**config.mk**
```make
export PLATFORM = asap7
export DESIGN_NAME = mmio_console_tx
export DESIGN_NICKNAME = d
export VERILOG_FILES = /design/src/rtl/mmio_console_tx.sv
export SDC_FILE = /design/constraint.sdc
export NUM_CORES = 1
export LEC_CHECK = 0
export CAP_MARGIN = 25
export CORE_MARGIN = 2
export CORE_UTILIZATION = 57
export CORNER = TC
export DETAILED_ROUTE_END_ITERATION = 7
export DONT_BUFFER_PORTS = 1
export GPL_ROUTABILITY_DRIVEN = 0
export GPL_TIMING_DRIVEN = 0
export PLACE_DENSITY = 0.89
export REMOVE_ABC_BUFFERS = 1
export SETUP_SLACK_MARGIN = 50.0
export SLEW_MARGIN = 20
export SYNTH_ARGS = -nofsm -noshare
export SYNTH_HDL_FRONTEND = slang
export SYNTH_SLANG_ARGS = --single-unit
```
**constraint.sdc**
```tcl
# times in ps, capacitances in fF
create_clock -name clk -period 530 [get_ports clk]
set_input_delay 159 -clock clk [delete_from_list [all_inputs] [get_ports clk]]
set_output_delay 159 -clock clk [all_outputs]
set_load 3 [all_outputs]
```
**src/rtl/mmio_console_tx.sv**
```systemverilog
// MMIO console sink: buffers PUTC bytes in a FIFO and shifts them out as 8N1 UART on tx.
// Latches the first EXIT code and raises exit_valid once all queued output has left the wire.
module mmio_console_tx #(
  parameter logic [31:0] PUTC_ADDR  = 32'h8000_001c,
  parameter logic [31:0] EXIT_ADDR  = 32'h8000_002c,
  parameter logic [31:0] STAT_ADDR  = 32'h8000_0030,
  parameter int unsigned DIVISOR    = 868,
  parameter int unsigned FIFO_DEPTH = 16
) (
  input  logic        clk,
  input  logic        resetb,
  input  logic        wready,
  input  logic [31:0] waddr,
  input  logic [31:0] wdata,
  input  logic [3:0]  wstrb,
  output logic        wvalid,
  input  logic        rready,
  input  logic [31:0] raddr,
  output logic        rresp,
  output logic [31:0] rdata,
  output logic        tx,
  output logic        exit_valid,
  output logic [31:0] exit_code
);

  localparam int unsigned PtrW = (FIFO_DEPTH > 1) ? $clog2(FIFO_DEPTH) : 1;
  localparam int unsigned CntW = (DIVISOR > 1) ? $clog2(DIVISOR) : 1;

  typedef enum logic [1:0] {StIdle, StStart, StData, StStop} state_e;

  state_e            state_q, state_d;
  logic [CntW-1:0]   cnt_q, cnt_d;
  logic [2:0]        bit_q, bit_d;
  logic [7:0]        shift_q, shift_d;
  logic              tx_q, tx_d;

  logic [7:0]        mem_q [FIFO_DEPTH];
  logic [7:0]        mem_d [FIFO_DEPTH];
  logic [PtrW-1:0]   wr_ptr_q, wr_ptr_d;
  logic [PtrW-1:0]   rd_ptr_q, rd_ptr_d;
  logic [PtrW:0]     count_q, count_d;

  logic              exit_pending_q, exit_pending_d;
  logic [31:0]       exit_code_q, exit_code_d;
  logic              exit_valid_q, exit_valid_d;
  logic              rresp_q, rresp_d;
  logic [31:0]       rdata_q, rdata_d;

  logic              empty, full, tx_busy, w_fire, push, pop, bit_end;
  logic              unused_wstrb;

  assign empty   = (count_q == '0);
  assign full    = (count_q == (PtrW+1)'(FIFO_DEPTH));
  assign tx_busy = (state_q != StIdle);
  assign bit_end = (cnt_q == CntW'(DIVISOR - 1));

  // Back-pressure comes only from the registered count, so a same-cycle pop never reopens it.
  assign wvalid = !full;
  assign w_fire = wready && wvalid;
  assign push   = w_fire && (waddr == PUTC_ADDR) && wstrb[0] && !exit_pending_q;

  assign unused_wstrb = ^wstrb[3:1];

  // Serializer: pops on leaving IDLE or at the end of STOP, so queued frames run back-to-back.
  always_comb begin
    state_d = state_q;
    cnt_d   = cnt_q;
    bit_d   = bit_q;
    shift_d = shift_q;
    pop     = 1'b0;
    unique case (state_q)
      StIdle: begin
        cnt_d = '0;
        if (!empty) begin
          pop     = 1'b1;
          shift_d = mem_q[rd_ptr_q];
          state_d = StStart;
        end
      end
      StStart: begin
        if (bit_end) begin
          cnt_d   = '0;
          bit_d   = 3'd0;
          state_d = StData;
        end else begin
          cnt_d = cnt_q + CntW'(1);
        end
      end
      StData: begin
        if (bit_end) begin
          cnt_d   = '0;
          shift_d = {1'b0, shift_q[7:1]};
          if (bit_q == 3'd7) begin
            state_d = StStop;
          end else begin
            bit_d = bit_q + 3'd1;
          end
        end else begin
          cnt_d = cnt_q + CntW'(1);
        end
      end
      StStop: begin
        if (bit_end) begin
          cnt_d = '0;
          if (!empty) begin
            pop     = 1'b1;
            shift_d = mem_q[rd_ptr_q];
            state_d = StStart;
          end else begin
            state_d = StIdle;
          end
        end else begin
          cnt_d = cnt_q + CntW'(1);
        end
      end
      default: state_d = StIdle;
    endcase
  end

  // Line level follows the current state one cycle later.
  always_comb begin
    tx_d = 1'b1;
    unique case (state_q)
      StIdle:  tx_d = 1'b1;
      StStart: tx_d = 1'b0;
      StData:  tx_d = shift_q[0];
      StStop:  tx_d = 1'b1;
      default: tx_d = 1'b1;
    endcase
  end

  always_comb begin
    mem_d    = mem_q;
    wr_ptr_d = wr_ptr_q;
    rd_ptr_d = rd_ptr_q;
    count_d  = count_q;
    if (push) begin
      mem_d[wr_ptr_q] = wdata[7:0];
      wr_ptr_d        = wr_ptr_q + PtrW'(1);
    end
    if (pop) begin
      rd_ptr_d = rd_ptr_q + PtrW'(1);
    end
    if (push && !pop) begin
      count_d = count_q + (PtrW+1)'(1);
    end else if (pop && !push) begin
      count_d = count_q - (PtrW+1)'(1);
    end
  end

  always_comb begin
    exit_pending_d = exit_pending_q;
    exit_code_d    = exit_code_q;
    if (w_fire && (waddr == EXIT_ADDR) && !exit_pending_q) begin
      exit_pending_d = 1'b1;
      exit_code_d    = wdata;
    end
    exit_valid_d = exit_valid_q || (exit_pending_q && empty && !tx_busy);
  end

  always_comb begin
    rresp_d = rready && (raddr == STAT_ADDR);
    rdata_d = '0;
    if (rresp_d) begin
      rdata_d = {16'h0, 8'(count_q), 4'h0, exit_pending_q, tx_busy, full, empty};
    end
  end

  // Storage is not reset; flushing the pointers and count empties the FIFO.
  always_ff @(posedge clk) begin
    mem_q <= mem_d;
  end

  always_ff @(posedge clk) begin
    if (!resetb) begin
      state_q        <= StIdle;
      cnt_q          <= '0;
      bit_q          <= 3'd0;
      shift_q        <= 8'h00;
      tx_q           <= 1'b1;
      wr_ptr_q       <= '0;
      rd_ptr_q       <= '0;
      count_q        <= '0;
      exit_pending_q <= 1'b0;
      exit_code_q    <= 32'h0;
      exit_valid_q   <= 1'b0;
      rresp_q        <= 1'b0;
      rdata_q        <= 32'h0;
    end else begin
      state_q        <= state_d;
      cnt_q          <= cnt_d;
      bit_q          <= bit_d;
      shift_q        <= shift_d;
      tx_q           <= tx_d;
      wr_ptr_q       <= wr_ptr_d;
      rd_ptr_q       <= rd_ptr_d;
      count_q        <= count_d;
      exit_pending_q <= exit_pending_d;
      exit_code_q    <= exit_code_d;
      exit_valid_q   <= exit_valid_d;
      rresp_q        <= rresp_d;
      rdata_q        <= rdata_d;
    end
  end

  assign tx         = tx_q;
  assign rresp      = rresp_q;
  assign rdata      = rdata_q;
  assign exit_valid = exit_valid_q;
  assign exit_code  = exit_code_q;

endmodule

```
# Yosys cells after proc, flatten, opt, wreduce, memory -nomap -nowiden
# Cells that the tools add are included.
# op_classes
bitwise_logic	2
reduce_logical	30
n_addsub	6
n_eq_ne	15
muxes	29
order_cmp	3
# op_table
op	count
$bwmux 128	1
$eq 32x32->1 const B	3
$mux 8	6
$bmux 8 s4	1
$demux 8 s4	1
$pmux 8 s3	1
$pmux 10 s2	1
$logic_and 1x1->1	12
$ne 2x2->1 const B	6
$add 10x1->10 const B	1
$eq 10x10->1 const B	1
$ge 5x5->1 const B	2
$mux 10	1
$mux 2	5
$mux 5	2
$not 4->5	2
$mux 3	3
$add 4x1->4 const B	2
$pmux 2 s4	1
$pmux 3 s2	1
$reduce_bool 2->1	3
$add 5x1->5 const B	1
$eq 5x5->1 const B	1
$logic_not 1->1	5
19 further kinds	22
# word_totals
ff_bits	232
wordCells	115
output_inout_bits	68

# Logic depth before layout (Yosys ltp)
# Gate-level depths: netlist of the first run.
# depth
word_depth	10
mapped_depth	13

# Least setup slack after synthesis of the first run
# No wires, ideal clock.
# synth_path
kind	input -> register
startpoint	input waddr[24]
endpoint	register count_q[3]
path_stages	11
setup_time_ps	21.5
arrival_ps	492.9
slack_ps	15.7
path_cell_list	OR4x1 > OR4x1 > OR3x1 > OR4x2 > BUFx12f > NOR2x2 > FAx1 > FAx1 > NOR2x1 > OR3x1 > AOI21x1
# synth_between
elab_chain_len	7
elab_cells_between_ends	9
# synth_lines
item	line_no	rtl
from (decl)	13	input logic [31:0] waddr,
$eq 32x32->1 *	60	assign push = w_fire && (waddr == PUTC_ADDR) && wstrb[0] && !exit_pending_q;
$logic_and 1x1->1 * (3 in a row)	60	
$logic_not 1->1	146	end else if (pop && !push) begin
$logic_and 1x1->1	146	
$reduce_bool 2->1 (no source line)	n/a	
to (signal assigned)	197	count_q <= count_d;
to (decl)	41	logic [PtrW:0] count_q, count_d;
# Mark *: on every way between the ends. The rest lies on a longest branch, timed or not.
# A chain may end at the register's enable or synchronous reset.

# Worst setup path after layout of the first run
# layout_path
startpoint	register count_q[2]
endpoint	register count_q[3]
# layout_between
elab_chain_len	9
elab_cells_between_ends	19
# layout_lines
item
branches (longest 9 deep; another with $logic_not 5->1)
# Several ways; the timed one is not identified. The select of a mux whose other input is x is not followed.

==> results.ini, run 1 <==
[worst_hold_path]
hp-start=exit_pending_q$_SDFFE_PN0P_
hold_class=reg2reg

[floorplan]
start_util_pct=58.6
die_area_um2=400
rows=58
die_w_um=20.0
fp.coreArea_um2=249
boundaryPins=172
dieHeight_um=20.0

[layout]
final_cells=1232
nets=1208
fillers=1125
syn2layout_area_growth_pct=1.05
num_antenna_cells=0
drive_gt1_share_pct=28.2

[logic_synthesis]
ys.flop_type=DFFHQNx1
avgSynthCellArea_um2=0.127
synthSimpleGateAreaFrac_pct=25.8
synth-seq-cells=209
yosysTopAreaCellShare_pct=41.7
syn_area_um2=146
synth_cell_types=37
ys_seq_area_share_pct=41.7
ys_warn_count=1
yosys.area.top_type=DFFHQNx1
synthAdderAreaFrac_pct=0.279
synth_comb_area_leader=simple AND/OR/NAND/NOR gates
synth_compound_area_share_pct=19.2
synth-xor-area-share_pct=0.988
ys_async_sr_fraction_pct=0
synth.area.top_cells=DFFHQNx1 42%, NAND2x1 14%, OA21x2 8.1%
syn_inst=1150

[timing]
clock_skew_ps=7.72
slew_violations=0
period_needed_ps=446
rsz0062_at_grt=no
clock.fmax_mhz=2240
maxSlewHeadroom_pct=34.7
setup-violations-final=0
hold_viol_final=0
tightest_slew_ps=209
period_share_pct=84.2

[place]
io_buffer_count=0
place_inst=1192
dp_hpwl_mm=1.87

[power]
power-per-cell-area_nw_per_um2=7600
power_mw=1.12
peakVddDrop_v=0.00433
leakage_nw=147

[worst_setup_path]
end_kind=flop
r2r_setup_slack_ps=84
required_ps=611
cp-startpoint=count_q[2]$_SDFFE_PN0P_
worst_ep_arrival_time_ps=527
crit_type=reg2reg
cp_max_fo=23
r2r-start=count_q[2]$_SDFFE_PN0P_
start_kind=flop

[grt]
grt_usage_pct=7.73
overflow=0
grt_pass1_vias=8240
grt_pass1_wl_mm=4.22
grt_max_degree=54

[cts]
cts_tree=built
holdBufCountCts=0
root_buffer=BUFx4
cts.path.max_buffers=3
htree_levels=1
clk_latency_ps=96
cts_buffers=24
cts_sinks=209
clkTransAtPathRegs_ps=16

[detailed_routing]
dr.pass1.iters=4
routed-wl-m3_mm=1.19
viasPerCell=7.59
drc=0
first_iter_violations=233
wl_per_cell_um=2.19
vias=9352
ant_nets=0
wl_mm=2.70
top_layer_used=M5
wl_m2_mm=1.03
m4WireLength_um=361

[run]
maxCapViolCount=0

[run_status]
status=completed

[final timing paths]
path | cells after the start | endpoint
setup reg to reg | 10 | count_q[3]$_SDFFE_PN0P_
hold reg to reg | 1 | exit_pending_q$_SDFFE_PN0P_
hold / removal | 1 | exit_pending_q$_SDFFE_PN0P_
setup / recovery | 10 | count_q[3]$_SDFFE_PN0P_
[through the flow]
stage / instance area, µm² / TNS, ps / util (%) / hold WS [ps] / setup slack (ps)
global route: 148 / 0 / 59.2 / 60.0 / 73.7
finish: 148 / 0 / 59.2 / 60.0 / 83.6
global placement: 139 / -5316 / 55.9 / 59.2 / -221
floorplan: 136 / -2632 / - / 57.6 / -118
detailed placement: 142 / -10.6 / 56.8 / 59.2 / -10.6
CTS: 148 / 0 / 59.2 / 60.0 / 83.2
[cell type report]
| class | instances | area (µm²) | area share (%) |
|---|---|---|---|
| Clock buffer | 39 | 5.96 | 4.04 |
| Clock inverter | 1 | 0.0729 | 0.0494 |
| Inverter | 147 | 6.47 | 4.38 |
| Multi-Input combinational cell | 687 | 67.6 | 45.8 |
| Sequential cell | 209 | 61.0 | 41.3 |
| Tap cell | 116 | 3.38 | 2.29 |
| Tie cell | 23 | 1.01 | 0.681 |
| Timing Repair Buffer | 10 | 2.16 | 1.46 |
[report_power, final]
group,internal [mW],switching (mW),total (mW)
sequential,0.497,0.0282,0.525
combinational,0.114,0.114,0.227
clock,0.209,0.161,0.369
[flip-flops by register name, indices dropped and copies added (netlist names)]
register and cells:
bit_q 3, cnt_q 10, count_q 5, exit_code 32, exit_pending_q 1, exit_valid 1, mem_q 128, rd_ptr_q 4
rdata 9, rresp 1, shift_q 8, state_q 2, tx 1, wr_ptr_q 4
[layout by cell type, fill, tap and decap left out, drive strengths merged, types with 4 or more instances in the layout]
cell type | netlist | final
OAI21 | 7 | 7
INV | 147 | 148
AND4 | 6 | 6
NOR2 | 25 | 25
AO21 | 21 | 21
BUF | 106 | 49
OR4 | 21 | 21
OA211 | 100 | 100
NAND2 | 227 | 227
AND3 | 29 | 29
TIELO | 1 | 23
AO32 | 7 | 7
OR5 | 4 | 4
OA21 | 116 | 116
OR3 | 67 | 67
DFFHQN | 209 | 209
AND2 | 24 | 24
XNOR2 | 6 | 6
OR2 | 7 | 7
[critical path, stage by stage, from the launching register on]
cell and delay, ps:
DFFHQNx1 75, AND4x2 34, AND2x2 21, OR4x1 40
OR4x2 85, NOR2x2 27, FAx1 32, FAx1 40
NOR2x1 26, OR3x1 35, AOI21x1 12
[kinds of logic (layout without fill, tap and decap cells)]
family / Yosys count / count (layout)
compound gates: 258 / 258
flops: 209 / 209
buf+inv: 253 / 197
simple gates: 418 / 418
xor+xnor: 9 / 9
fa+ha+maj: 2 / 2
other cells: 1 / 23
[synth_stat cells (all sizes together), types with 2 or more instances]
cell	number
OR5	4
AO32	7
XOR2	3
AND2	24
OR3	67
OR4	21
FA	2
XNOR2	6
DFFHQN	209
AND3	29
OA21	116
NOR2	25
NAND2	227
OR2	7
OAI21	7
AO21	21
AOI21	3
NOR3	3
NAND3	2
AND4	6
OA211	100
INV	147
AND5	3
BUF	106
[what timing repair did]
item	in CTS	in global routing
hold endpoints to repair	0	0
gates resized for setup	1	0
setup buffers	0	0
setup endpoints to repair	7	0
[routing by layer]
layer,GRT usage (%),vias up
M4,2.76,101
M7,0,-
M2,19.0,4973
M5,1.78,0
M6,0,0
M1,-,3637
M3,14.3,641
Note: power is estimated with default switching activity, not from simulation.
==> run 2, diff against run 1 <==
--- a/config.mk
+++ b/config.mk
@@ -7,7 +7,7 @@
 export LEC_CHECK = 0
 export CAP_MARGIN = 25
 export CORE_MARGIN = 2
-export CORE_UTILIZATION = 57
+export CORE_UTILIZATION = 60
 export CORNER = TC
 export DETAILED_ROUTE_END_ITERATION = 7
 export DONT_BUFFER_PORTS = 1
==> constraint.sdc (replaced) <==
# times in ps, capacitances in fF
create_clock -name clk -period 420 [get_ports clk]
set_input_delay 126 -clock clk [delete_from_list [all_inputs] [get_ports clk]]
set_output_delay 126 -clock clk [all_outputs]
set_load 3 [all_outputs]
==> run 2 against run 1 <==
Compared with the run above:
- die area decreased by 4.0%
- hold slack got worse by 23 ps
- total power increased by 27%
- final area increased by 2.2%
- clock power increased by 22%
- via count increased by 4.3%
- non-clock buffer count increased by 18
- core utilization increased by 3.9 points
==> results.ini, run 2 (synthesized netlist as in run 1, its figures left out) <==
[run_status]
status=completed  ; unchanged

[run]
maxCapViolCount=0  ; unchanged

[floorplan]
die_w_um=19.6  ; was 20.0 µm
fp.coreArea_um2=239  ; was 249 µm²
dieHeight_um=19.6  ; was 20.0 µm
rows=57  ; was 58
die_area_um2=384  ; was 400 µm²
boundaryPins=172  ; unchanged
start_util_pct=61.1  ; was 58.6%

[detailed_routing]
dr.pass1.iters=4  ; unchanged
drc=0  ; unchanged
wl_mm=2.92  ; was 2.70 mm
ant_nets=0  ; unchanged
viasPerCell=7.73  ; was 7.59
first_iter_violations=215  ; was 233
vias=9751  ; was 9352
wl_per_cell_um=2.31  ; was 2.19 µm

[layout]
final_cell_mix=227 x NAND2x1, 201 x DFFHQNx1, 143 x INVx1  ; was 227 x NAND2x1, 208 x DFFHQNx1, 144 x INVx1
regMostFlops=mem_q  ; unchanged
nets=1236  ; was 1208
drive_gt1_share_pct=31.5  ; was 28.2%
largest_reg_flops=128  ; unchanged
layout_commonest_cell=NAND2x1  ; unchanged
num_antenna_cells=0  ; unchanged
syn2layout_area_growth_pct=3.27  ; was 1.05%

[power]
power-per-cell-area_nw_per_um2=9410  ; was 7600 nW/µm²
leakage_nw=153  ; was 147 nW
power_mw=1.42  ; was 1.12 mW
peakVddDrop_v=0.00511  ; was 0.00433 V

[worst_setup_path]
required_ps=500  ; was 611 ps
crit_slowest_cell=OR4x2  ; unchanged
r2r_setup_slack_ps=50  ; was 84 ps
cp_max_fo=16  ; was 23
start_kind=flop  ; unchanged
crit_chain=AND4x2, AND2x4, OR4x1, OR4x2, OR3x2, NAND2x1, OA21x2  ; was AND4x2, AND2x2, OR4x1, OR4x2, NOR2x2, FAx1, FAx1, NOR2x1, OR3x1, AOI21x1
end_kind=flop  ; unchanged
slowest_delay_ps=74  ; was 85 ps
crit_type=reg2reg  ; unchanged
worst_ep_arrival_time_ps=449  ; was 527 ps

[timing]
slew_violations=0  ; unchanged
tightest_slew_ps=110  ; was 209 ps
hold_viol_final=0  ; unchanged
clock.fmax_mhz=2700  ; was 2240 MHz
setup-violations-final=0  ; unchanged
rsz0062_at_grt=yes  ; was no
period_share_pct=88.0  ; was 84.2%
clock_skew_ps=6.64  ; was 7.72 ps
period_needed_ps=370  ; was 446 ps
fin_tns_setup_ps=0  ; unchanged
maxSlewHeadroom_pct=65.6  ; was 34.7%

[place]
io_buffer_count=0  ; unchanged
dp_hpwl_mm=1.83  ; was 1.87 mm

[grt]
grt_max_degree=54  ; unchanged
overflow=0  ; unchanged
grt_usage_pct=8.14  ; was 7.73%
grt_pass1_wl_mm=4.25  ; was 4.22 mm
grt_pass1_vias=8477  ; was 8240

[cts]
holdBufCountCts=0  ; unchanged
clkTransAtPathRegs_ps=16  ; about the same
cts_tree=built  ; unchanged
cts_sinks=209  ; unchanged
cts.path.max_buffers=3  ; unchanged
clk_latency_ps=96  ; about the same
root_buffer=BUFx4  ; unchanged
cts_buffers=24  ; unchanged
htree_levels=1  ; unchanged

[worst_hold_path]
hold_class=in2reg  ; was reg2reg

run 2: cell types whose count changed in the layout (fill, tap and decap cells not counted), sizes merged:
cell	change
BUF	+22
INV	-1
OR3	+9
OR4	+1
run 2: cell type report:
cell class              count  area (µm²)
fillers                  1121        88.4
multi-input cells         697        69.0
flip-flops and latches    209        61.1
inverters                 147        6.50
clock buffers              43        5.86
repair buffers             28        4.14
well taps                 114        3.32
tie cells                  23        1.01
run 2: final timing paths:
| kind | startpoint | to | depth (start not counted) |
|---|---|---|---|
| setup reg to reg | count_q[0]$_SDFFE_PN0P_ | mem_q[72]$_DFFE_PP_ | 7 |
| setup / recovery | count_q[0]$_SDFFE_PN0P_ | mem_q[72]$_DFFE_PP_ | 7 |
| hold reg to reg | shift_q[5]$_SDFFE_PN0P_ | shift_q[5]$_SDFFE_PN0P_ | 2 |
| hold / removal | wdata[2] | mem_q[66]$_DFFE_PP_ | 1 |
run 2: timing repair:
action	in CTS	in global routing
setup endpoints to repair	167	54
pin swaps	10	18
gates cloned	1	9
setup buffers	13	7
hold endpoints to repair	0	0
resized for setup	25	6
run 2: where the power goes:
group | total, mW | leakage, nW | internal, mW | switching [mW]
logic | 0.311 | 100 | 0.152 | 0.159
registers | 0.658 | 45.5 | 0.630 | 0.0283
clock network | 0.452 | 7.52 | 0.252 | 0.200
run 2: routing by layer:
metal	up-vias	GRT usage, %	wire length [µm]
M1	3717	-	-
M2	5225	19.2	1050
M3	704	16.0	1370
M4	105	2.42	387
M5	0	2.00	111
M6	0	0	0
M7	-	0	0
run 2: through the flow:
stage	area (µm²)	instances	hold slack [ps]	worst slack [ps]	util, %
after detailed placement	141	1188	60.4	-88.5	58.9
after global routing	151	1261	27.5	41.9	63.1
final	151	1261	37.1	50.3	63.1
after global placement	139	1180	59.5	-334	58.2
after floorplan	136	1066	57.6	-228	-
after CTS	149	1245	29.3	50.8	62.1
run 2: critical path: cells and delay by family, from the launching register on:
kind | cells | cell delay (ps)
simple gates | 6 | 260
flops | 1 | 62
compound gates | 1 | 24
==> run 3, diff against run 2 <==
--- a/config.mk
+++ b/config.mk
@@ -11,10 +11,9 @@
 export CORNER = TC
 export DETAILED_ROUTE_END_ITERATION = 7
 export DONT_BUFFER_PORTS = 1
-export GPL_ROUTABILITY_DRIVEN = 0
+export GPL_ROUTABILITY_DRIVEN = 1
 export GPL_TIMING_DRIVEN = 0
 export PLACE_DENSITY = 0.89
-export REMOVE_ABC_BUFFERS = 1
 export SETUP_SLACK_MARGIN = 50.0
 export SLEW_MARGIN = 20
 export SYNTH_ARGS = -nofsm -noshare
==> run 3 against run 2 <==
Compared with the run above:
- clock-buffer cell count down 1
- core utilization up 5.2 points
- sequential power down 3.3%
- critical path type unchanged
- largest power group unchanged
==> results.ini, run 3 (synthesized netlist as in run 1, its figures left out) <==
[power]
power_mw=1.48  ; was 1.42 mW
power-per-cell-area_nw_per_um2=9040  ; was 9410 nW/µm²
peakVddDrop_v=0.00668  ; was 0.00511 V
leakage_nw=182  ; was 153 nW

[worst_hold_path]
hold_class=in2reg  ; unchanged

[layout]
layout_commonest_cell=DFFHQNx1  ; was NAND2x1
multi_input_area_um2=70.3  ; was 69.0 µm²
largest_reg_flops=128  ; unchanged
regMostFlops=mem_q  ; unchanged
num_antenna_cells=0  ; unchanged
final_cell_mix=207 x DFFHQNx1, 190 x NAND2x1, 143 x INVx1  ; was 227 x NAND2x1, 201 x DFFHQNx1, 143 x INVx1
final_core_util_pct=68.3  ; was 63.1%
nets=1327  ; was 1236
syn2layout_area_growth_pct=11.8  ; was 3.27%
final_cells=1352  ; was 1261
seq_area_um2=61.0  ; was 61.1 µm²
drive_gt1_share_pct=38.5  ; was 31.5%
fillers=1076  ; was 1121

[cts]
clkTransAtPathRegs_ps=16  ; about the same
htree_levels=1  ; unchanged
cts_sinks=209  ; unchanged
cts.path.max_buffers=3  ; unchanged
cts_buffers=24  ; unchanged
root_buffer=BUFx4  ; unchanged
cts_tree=built  ; unchanged
clk_latency_ps=98  ; was 96 ps

[floorplan]
boundaryPins=172  ; unchanged
fp.coreArea_um2=239  ; unchanged
start_util_pct=61.1  ; unchanged
die_w_um=19.6  ; unchanged
rows=57  ; unchanged
die_area_um2=384  ; unchanged
dieHeight_um=19.6  ; unchanged

[worst_setup_path]
slowest_delay_ps=54  ; was 74 ps
crit_top_cell=BUFx6f
start_kind=flop  ; unchanged
cp_max_fo=10  ; was 16
worst_ep_arrival_time_ps=473  ; was 449 ps
end_kind=flop  ; unchanged
crit_type=reg2reg  ; unchanged
crit_slowest_cell=OR4x2  ; unchanged
required_ps=501  ; was 500 ps
crit_chain=BUFx6f, AND4x2, AND2x4, OR4x1, OR4x2, BUFx3, BUFx6f, OR3x1, BUFx6f, BUFx12f, NAND2x1, OA21x2  ; was AND4x2, AND2x4, OR4x1, OR4x2, OR3x2, NAND2x1, OA21x2

[detailed_routing]
wl_mm=3.16  ; was 2.92 mm
vias=10100  ; was 9751
top_layer_used=M5  ; unchanged
routed-wl-m3_mm=1.47  ; was 1.37 mm
wl_m2_mm=1.12  ; was 1.05 mm
viasPerCell=7.47  ; was 7.73
first_iter_violations=189  ; was 215
m4WireLength_um=415  ; was 387 µm
dr.pass1.iters=4  ; unchanged
ant_nets=0  ; unchanged
wl_per_cell_um=2.34  ; was 2.31 µm
drc=0  ; unchanged

[timing]
fin_tns_setup_ps=0  ; unchanged
setup-violations-final=0  ; unchanged
maxSlewHeadroom_pct=78.1  ; was 65.6%
tightest_slew_ps=70.2  ; was 110 ps
hold_viol_final=0  ; unchanged
clock.fmax_mhz=2550  ; was 2700 MHz
clock_skew_ps=8.33  ; was 6.64 ps
period_share_pct=93.4  ; was 88.0%
rsz0062_at_grt=yes  ; unchanged
slew_violations=0  ; unchanged
period_needed_ps=392  ; was 370 ps

[place]
dp_hpwl_mm=2.31  ; was 1.83 mm
io_buffer_count=0  ; unchanged
place_inst=1286  ; was 1188
gp_congestion=0.593

[grt]
grt_pass1_wl_mm=4.84  ; was 4.25 mm
overflow=0  ; unchanged
grt_pass1_vias=9208  ; was 8477
grt_usage_pct=9.53  ; was 8.14%
grt_max_degree=13  ; was 54

[run_status]
status=completed  ; unchanged

[run]
maxCapViolCount=0  ; unchanged

## run 3: changes by cell type in the layout (fill, tap and decap cells not counted), sizes merged
| cell | delta |
|---|---|
| NOR3 | +1 |
| OR4 | -1 |
| INV | +1 |
| BUF | +99 |
| OR3 | -9 |
## run 3: worst paths after layout
path | start | to | slack, ps | depth (start not counted)
setup / recovery | count_q[3]$_SDFFE_PN0P_ | mem_q[109]$_DFFE_PP_ | 28 | 12
hold / removal | wdata[2] | mem_q[66]$_DFFE_PP_ | 32 | 1
setup reg to reg | count_q[3]$_SDFFE_PN0P_ | mem_q[109]$_DFFE_PP_ | 28 | 12
hold reg to reg | exit_pending_q$_SDFFE_PN0P_ | rdata[3]$_SDFF_PN0_ | 58 | 1
## run 3: cell type report
type / instances / share of cell area (%)
tie: 23 / 0.616
clock buffer: 42 / 3.89
clock inverter: 1 / 0.0446
timing repair buffer: 22 / 1.46
multi-input combinational: 688 / 43.0
buffer: 106 / 7.62
sequential: 209 / 37.3
inverter: 147 / 4.00
tap: 114 / 2.03
## run 3: report_power, final
part | switching, mW | internal, mW | total [mW] | leakage [nW]
combinational | 0.198 | 0.156 | 0.354 | 128
sequential | 0.00944 | 0.627 | 0.636 | 45.1
clock | 0.206 | 0.281 | 0.487 | 8.52
## run 3: worst max-delay path: cells and delay by family (launching register included)
kind | cells | cell delay [ps]
DFF | 1 | 53
buffers and inverters | 5 | 117
and+or+nand+nor | 6 | 175
AOI/OAI and AO/OA | 1 | 23
## run 3: stage by stage
stage | hold WS (ps) | worst slack [ps] | instance area (µm²)
2_1_floorplan | 57.2 | -54.2 | 151
3_3_place_gp | 59.3 | -69.7 | 154
3_5_place_dp | 59.5 | -73.3 | 154
4_1_cts | 30.7 | 31.8 | 162
5_1_grt | 27.3 | 16.2 | 163
6_report | 32.4 | 27.8 | 163
## run 3: per-layer routing
layer | track usage, % | vias to the layer above
M1 | - | 3879
M2 | 22.2 | 5330
M3 | 19.2 | 769
M4 | 2.39 | 123
M5 | 2.52 | 0
M6 | 0 | 0
M7 | 0 | -
## run 3: repair_timing
item | in CTS | in global routing
setup buffers | 17 | 5
gates cloned | 0 | 1
resized for setup | 4 | 6
endpoints found under the setup margin | 91 | 106
hold buffers | 0 | 0
pin swaps | 8 | 7
